[src/rtl/btn_int_ctrl.sv]
// Button interrupt controller: sync + debounce four buttons, latch presses as pending,
// pick the highest enabled one and hand it to the core through a req/ack/done handshake.
module btn_int_ctrl #(
    parameter logic [15:0] VEC_BASE   = 16'h0f80,
    parameter logic [15:0] VEC_STRIDE = 16'h0020,
    parameter int unsigned DB_CYCLES  = 16
) (
    input  logic        clk,
    input  logic        rst,
    input  logic [3:0]  btn_in,
    input  logic [3:0]  int_en,
    input  logic        int_ack,
    input  logic        int_done,
    output logic        int_req,
    output logic [1:0]  int_id,
    output logic [15:0] int_vec,
    output logic        in_service,
    output logic [3:0]  pending
);
    typedef enum logic [1:0] {IDLE, REQ, SERVICE} state_t;

    localparam logic [15:0] DB_LAST = 16'(DB_CYCLES - 1);

    logic [3:0]       sync1_q, sync2_q;
    logic [3:0]       stable_q, stable_d;
    logic [3:0][15:0] cnt_q, cnt_d;
    logic [3:0]       pending_q, pending_d;
    logic [3:0]       eligible, ack_clr;
    logic [1:0]       win_id;
    logic [15:0]      win_slot, win_vec;

    state_t      state_q;
    logic        int_req_q, in_service_q;
    logic [1:0]  int_id_q;
    logic [15:0] int_vec_q;

    always_ff @(posedge clk or posedge rst) begin
        if (rst) begin
            sync1_q <= '0;
            sync2_q <= '0;
        end else begin
            sync1_q <= btn_in;
            sync2_q <= sync1_q;
        end
    end

    // A level change is accepted only after DB_CYCLES consecutive differing samples.
    always_comb begin
        stable_d = stable_q;
        cnt_d    = cnt_q;
        for (int k = 0; k < 4; k++) begin
            if (sync2_q[k] == stable_q[k]) begin
                cnt_d[k] = '0;
            end else if (cnt_q[k] == DB_LAST) begin
                stable_d[k] = sync2_q[k];
                cnt_d[k]    = '0;
            end else begin
                cnt_d[k] = cnt_q[k] + 16'd1;
            end
        end
    end

    always_comb begin
        ack_clr = '0;
        if (state_q == REQ && int_ack)
            ack_clr = 4'b0001 << int_id_q;
    end

    // A rising stable edge wins over a same-cycle acknowledge clear.
    assign pending_d = (pending_q & ~ack_clr) | (stable_d & ~stable_q);

    always_ff @(posedge clk or posedge rst) begin
        if (rst) begin
            stable_q  <= '0;
            cnt_q     <= '0;
            pending_q <= '0;
        end else begin
            stable_q  <= stable_d;
            cnt_q     <= cnt_d;
            pending_q <= pending_d;
        end
    end

    assign eligible = pending_q & int_en;

    always_comb begin
        win_id = 2'd0;
        for (int k = 0; k < 4; k++)
            if (eligible[k]) win_id = 2'(k);
    end

    // (3 - k) for a 2-bit index is its bitwise complement.
    assign win_slot = {14'd0, ~win_id};
    assign win_vec  = VEC_BASE + VEC_STRIDE * win_slot;

    always_ff @(posedge clk or posedge rst) begin
        if (rst) begin
            state_q      <= IDLE;
            int_req_q    <= 1'b0;
            in_service_q <= 1'b0;
            int_id_q     <= '0;
            int_vec_q    <= '0;
        end else begin
            case (state_q)
                IDLE: begin
                    if (eligible != 4'd0) begin
                        int_id_q  <= win_id;
                        int_vec_q <= win_vec;
                        int_req_q <= 1'b1;
                        state_q   <= REQ;
                    end
                end
                REQ: begin
                    if (int_ack) begin
                        int_req_q    <= 1'b0;
                        in_service_q <= 1'b1;
                        state_q      <= SERVICE;
                    end
                end
                SERVICE: begin
                    if (int_done) begin
                        in_service_q <= 1'b0;
                        state_q      <= IDLE;
                    end
                end
                default: begin
                    int_req_q    <= 1'b0;
                    in_service_q <= 1'b0;
                    state_q      <= IDLE;
                end
            endcase
        end
    end

    assign int_req    = int_req_q;
    assign int_id     = int_id_q;
    assign int_vec    = int_vec_q;
    assign in_service = in_service_q;
    assign pending    = pending_q;
endmodule

[config.mk]
export PLATFORM = asap7
export DESIGN_NAME = btn_int_ctrl
export DESIGN_NICKNAME = d
export VERILOG_FILES = /design/src/rtl/btn_int_ctrl.sv
export SDC_FILE = /design/constraint.sdc
export NUM_CORES = 1
export LEC_CHECK = 0
export BUFFER_PORTS_ARGS = -buffer_cell BUFx3_ASAP7_75t_R
export CORE_ASPECT_RATIO = 0.6
export CORE_MARGIN = 3
export CORE_UTILIZATION = 55
export CORNER = TC
export DETAILED_ROUTE_END_ITERATION = 10
export PLACE_DENSITY = 0.75
export SETUP_SLACK_MARGIN = 15.0
export SLEW_MARGIN = 30
export SYNTH_ARGS = -nofsm -noshare
export SYNTH_HDL_FRONTEND = slang
export SYNTH_SLANG_ARGS = --single-unit
[constraint.sdc]
# times in ps, capacitances in fF
create_clock -name clk -period 560 [get_ports clk]
set_input_delay 84 -clock clk [delete_from_list [all_inputs] [get_ports clk]]
set_output_delay 84 -clock clk [all_outputs]
set_load 2 [all_outputs]
==> flow_summary.toml, run 1 <==
[finish]
antennaDiodeCount = 0
drive_above_1_share_pct = 20.0
fin_area_sq_um = 69.6
area_growth_pct = 13.7
final_cell_mix = "89 x DFFASRHQNx1, 89 x TIEHIx1, 49 x NAND2x1, 49 x AND3x1"
final_nets = 513
fin_util_pct = 65.6

[global_routing]
grt_first_pass_wirelength_um = 1650
grt_max_degree = 90
grt-ovfl-total = 0
grt_use_total_pct = 4.50
grt_pass1_vias = 3378

[status]
status = "complete, no violations"

[critical_path]
worstPathRequired_ps = 608
critical_path.startpoint_type = "flip-flop"
cp_slowest_cell = "DFFASRHQNx1"
cp-end-kind = "flip-flop"
worstSetupPathType = "flip-flop to flip-flop"
path_max_fanout = 9
cp.arrival_ps = 396
cp_cell_sequence = "OR4x2 > OR5x1 > OR4x2 > XOR2x2 > AND2x4"
crit_path_frequent_cell = "OR4x2"
max_stage_delay_ps = 80

[clocking]
clk_latency_ps = 64
clkTransAtPathRegs_ps = 25
cts_setup_buffers = 0
numCtsBuffers = 9
post_cts_resized = 0
cts_buffer_depth = 2
cts_tree = "built"
cts_max_level = 3
cts_hold_buf = 0
cts_root_buffer = "BUFx4"
numClockSinks = 89

[yosys]
ys_seq_area_share_pct = 55.1
yosys.area.top_type = "DFFASRHQNx1"
ys.flop_type = "DFFASRHQNx1"
avgSynthCellArea_sq_um = 0.158
synthCells = 387
synth_cell_type_count = 29
netlist_area_sq_um = 61.2
synth.top_cells.by_area = "DFFASRHQNx1 55%, AND3x1 7.0%, NAND2x1 7.0%, XOR2x2 4.5%, OR3x1 3.9%"
ys_seq_elements = 89
synth_top_area_share_pct = 55.1
async_flop_share_pct = 100
yosysWarnings = 1

[timing]
min_period_ps = 348
layout_worst_path_cycle_share_pct = 62.2
setup-tns-final_ps = 0
worst_pin_slew_ps = 197
slew_headroom_pct = 38.3
max_freq_ghz = 2.87
setup_viol = 0
hold_viol = 0
maxSlewViolCount = 0
rsz0062_at_grt = "false"
finClkSkew_ps = 4.08

[pwr]
combPwrFrac_pct = 21.3
power.share.sequential_pct = 45.7
p_leak_uw = 0.0472
total_power_uw = 326
internal_power_uw = 213
p_clk_share_pct = 32.9
p_per_area_nw_per_um2 = 4670
switchingPower_uw = 112
ir_worst_vdd_mv = 1.48
switching_share_pct = 34.5

[routing]
m4_length_um = 104
ant_nets = 0
vias_per_cell = 6.76
wire_per_inst_um = 1.75
wl_m3_um = 455
drt-total-wl_um = 988
vias = 3814
drt-initial-drc-count = 94
drt_pass1_iterations = 3
wl_m2_um = 402
drc = 0

[die]
row_count = 29
die_w_um = 19.6
die_area_sq_um = 278
io_pins = 36
core-area_sq_um = 106
die_y_um = 14.2
start_util_pct = 57.7

[placed_design]
dp_hpwl_um = 723
port-buffer-count = 26
routabilityCongestion = 0.524
placed_cell_area_sq_um = 68.0

[run]
maxCapViolCount = 0

[worst_hold_path]
hp-class = "primary input to flip-flop"
-- synth_stat cells, types with 3 or more instances --
library cell  instances
OR4x1                 9
OR5x1                 6
XOR2x2               17
DFFASRHQNx1          89
AO21x1                6
AOI21x1               5
AND2x2               15
NAND2x1              49
BUFx2                18
OR3x1                27
INVx1                28
OR2x2                16
OA21x2                3
AND4x1               17
OAI21x1              15
AND3x1               49
-- critical path: cells and delay by family, from the launching register on --
family	cells	cell delay, ps
and+or+nand+nor	4	214
DFF	1	80
xor gates and xnor gates	1	37
-- cells by family after synthesis --
group | synth area share (%)
buf+inv | 4.52
other cells | 0.143
simple gates | 28.8
compound gates | 6.69
flops | 55.1
xor+xnor | 4.71
-- cell type report --
cell class,instances,area [sq um]
fill,542,36.5
sequential,89,33.7
multi-input combinational,248,24.6
tie,98,4.29
timing repair buffer,27,2.42
tap,58,1.69
clock buffer,14,1.49
inverter,28,1.24
clock inverter,2,0.146
-- worst paths after layout --
path	start	end	slack [ps]	cells after the start
min reg2reg	sync1_q[0]$_DFF_PP0_	sync2_q[0]$_DFF_PP0_	47	1
max in group asynchronous	rst	cnt_q[62]$_DFF_PP0_	450	3
max reg2reg	cnt_q[0]$_DFF_PP0_	cnt_q[11]$_DFF_PP0_	212	5
min	btn_in[1]	sync1_q[1]$_DFF_PP0_	16	1
min in group asynchronous	rst	sync1_q[1]$_DFF_PP0_	41	3
max	cnt_q[0]$_DFF_PP0_	cnt_q[11]$_DFF_PP0_	212	5
-- state kept, by name, indices dropped and copies added (netlist names) --
| register | cells |
|---|---|
| sync1_q | 4 |
| in_service | 1 |
| int_req | 1 |
| pending | 4 |
| cnt_q | 64 |
| int_id | 2 |
| int_vec | 3 |
| stable_q | 4 |
| state_q | 2 |
| sync2_q | 4 |
-- per-layer routing --
metal	up-vias	global-route usage [%]	part of all wire [%]
M2	2131	10.6	41
M6	0	0	0
M5	0	1.10	2.6
M3	215	8.21	46
M1	1440	-	-
M7	-	0	0
M4	28	2.02	11
-- power by group through the flow --
stage	registers [uW]	logic, uW	clock network (uW)
6_report	149	69.4	107
5_1_grt	150	74.9	114
4_1_cts	149	70.6	109
3_5_place_dp	153	70.3	0
3_3_place_gp	152	70.0	0
2_1_floorplan	151	51.2	0
-- through the flow --
stage / cells / hold WS, ps / setup WS, ps
floorplan: 483 / 46.6 / 233
global placement: 548 / 48.2 / 221
detailed placement: 548 / 47.9 / 218
CTS: 564 / 14.3 / 213
global route: 564 / 10.9 / 204
finish: 564 / 15.9 / 212
No activity file was read; power rests on OpenSTA's default activity.
==> inputs of run 2 (changes only) <==
==> constraint.sdc (replaced) <==
# times in ps, capacitances in fF
create_clock -name clk -period 350 [get_ports clk]
set_input_delay 52.5 -clock clk [delete_from_list [all_inputs] [get_ports clk]]
set_output_delay 52.5 -clock clk [all_outputs]
set_load 2 [all_outputs]
==> flow_summary.toml, run 2 (same netlist as run 1, synthesis figures left out) <==
[timing]
setup-tns-final_ps = 0
finClkSkew_ps = 4.13
layout_worst_path_cycle_share_pct = 92.8
maxSlewViolCount = 0
rsz0062_at_grt = "false"
timing.final.ws_setup_ps = 25.1
setup_viol = 0
min_period_ps = 325
slew_headroom_pct = 43.1
max_freq_ghz = 3.08
worst_pin_slew_ps = 182
hold_viol = 0

[routing]
drt-initial-drc-count = 113
m4_length_um = 93
drc = 0
wire_per_inst_um = 1.79
ant_nets = 0
vias = 3893
wl_m3_um = 473
drt-total-wl_um = 1040
wl_m2_um = 439
vias_per_cell = 6.75
drt_pass1_iterations = 3

[placed_design]
dp_hpwl_um = 750
routabilityCongestion = 0.525
port-buffer-count = 26
dpl_worst_slack_ps = 28.1

[clocking]
clk_latency_ps = 65
cts_tree = "built"
post_cts_resized = 0
cts_buffer_depth = 2
clkTransAtPathRegs_ps = 24
numCtsBuffers = 9
cts_max_level = 3
cts_root_buffer = "BUFx4"
numClockSinks = 89

[finish]
largest_register_ffs = 64
area_growth_pct = 15.7
final_cell_mix = "89 x DFFASRHQNx1, 89 x TIEHIx1, 49 x NAND2x1, 49 x AND3x1, 31 x BUFx3"
drive_above_1_share_pct = 22.0
final_nets = 526
regMostFlops = "cnt_q"
antennaDiodeCount = 0
nFillCells = 557

[critical_path]
critPathLaunch = "cnt_q[0]$_DFF_PP0_"
worstSetupPathType = "flip-flop to flip-flop"
rr_startpoint = "cnt_q[0]$_DFF_PP0_"
critical_path.startpoint_type = "flip-flop"
cp-end-kind = "flip-flop"
path_max_fanout = 6
cp.arrival_ps = 373
worstPathRequired_ps = 399

[die]
die_y_um = 14.2
core-area_sq_um = 106
io_pins = 36
start_util_pct = 57.7
die_area_sq_um = 278
die_w_um = 19.6
row_count = 29

[pwr]
p_leak_uw = 0.0488
ir_worst_vdd_mv = 2.81
p_per_area_nw_per_um2 = 7590

[global_routing]
grt_max_degree = 90
grt_pass1_vias = 3440
grt_use_total_pct = 4.60
grt_first_pass_wirelength_um = 1670
grt-ovfl-total = 0

[run]
maxCapViolCount = 0

[worst_hold_path]
hold_path_startpoint = "int_done"
hp-class = "primary input to flip-flop"

[status]
status = "complete, no violations"
[run 2: cell types whose count changed in the layout (fill, tap and decap cells not counted), sizes merged]
cell | before | now
BUF | 41 | 55
INV | 30 | 29
[run 2: final timing paths]
check                                    endpoint  slack (ps)  depth (start not counted)
max                           cnt_q[11]$_DFF_PP0_          25                          5
min in group asynchronous    sync1_q[1]$_DFF_PP0_          12                          3
max in group asynchronous     cnt_q[58]$_DFF_PP0_         275                          3
min                        state_q[1]$_DFFE_PP0P_          10                          3
min reg2reg                  sync2_q[0]$_DFF_PP0_          46                          1
max reg2reg                   cnt_q[11]$_DFF_PP0_          25                          5
[run 2: area by class of cell]
type	count	area [sq um]	share of cell area, %
flip-flops and latches	89	33.7	47.6
repair buffers	40	3.44	4.86
multi-input cells	248	24.6	34.8
inverters	28	1.24	1.75
clock buffers	15	1.72	2.43
clock inverters	1	0.0729	0.103
tie cells	98	4.29	6.05
well taps	58	1.69	2.39
[run 2: worst max-delay path: stages (launching register included)]
cell,delay (ps)
DFFASRHQNx1,80
OR4x2,62
OR5x1,57
OR4x2,53
XOR2x2,37
AND2x4,18
[run 2: what timing repair did]
item | CTS | global route
hold buffers | 8 | 0
setup endpoints to repair | 0 | 0
setup buffers | 0 | 0
hold endpoints to repair | 4 | 0
[run 2: where the power goes]
group / total, uW / switching (uW) / internal [uW] / leakage [uW]
clock network: 185 / 96.2 / 89.1 / 0.00221
registers: 237 / 19.7 / 218 / 0.0134
logic: 115 / 65.6 / 49.3 / 0.0332
total: 538 / 182 / 356 / 0.0488
[run 2: through the flow]
step,hold slack [ps],std cells,util [%],power [uW],instance area [sq um]
floorplan,42.1,483,-,324,65.4
global placement,46.7,553,64.5,357,68.5
detailed placement,47.0,553,64.5,359,68.5
CTS,6.78,577,66.7,543,70.8
global route,5.06,577,66.7,559,70.8
finish,9.91,577,66.7,538,70.8
[run 2: per-layer routing]
metal	track usage, %	vias to the layer above	part of all wire, %
M1	-	1466	-
M2	11.0	2195	42
M3	8.12	202	46
M4	2.16	30	9.0
M5	1.23	0	2.8
M6	0	0	0
M7	0	-	0
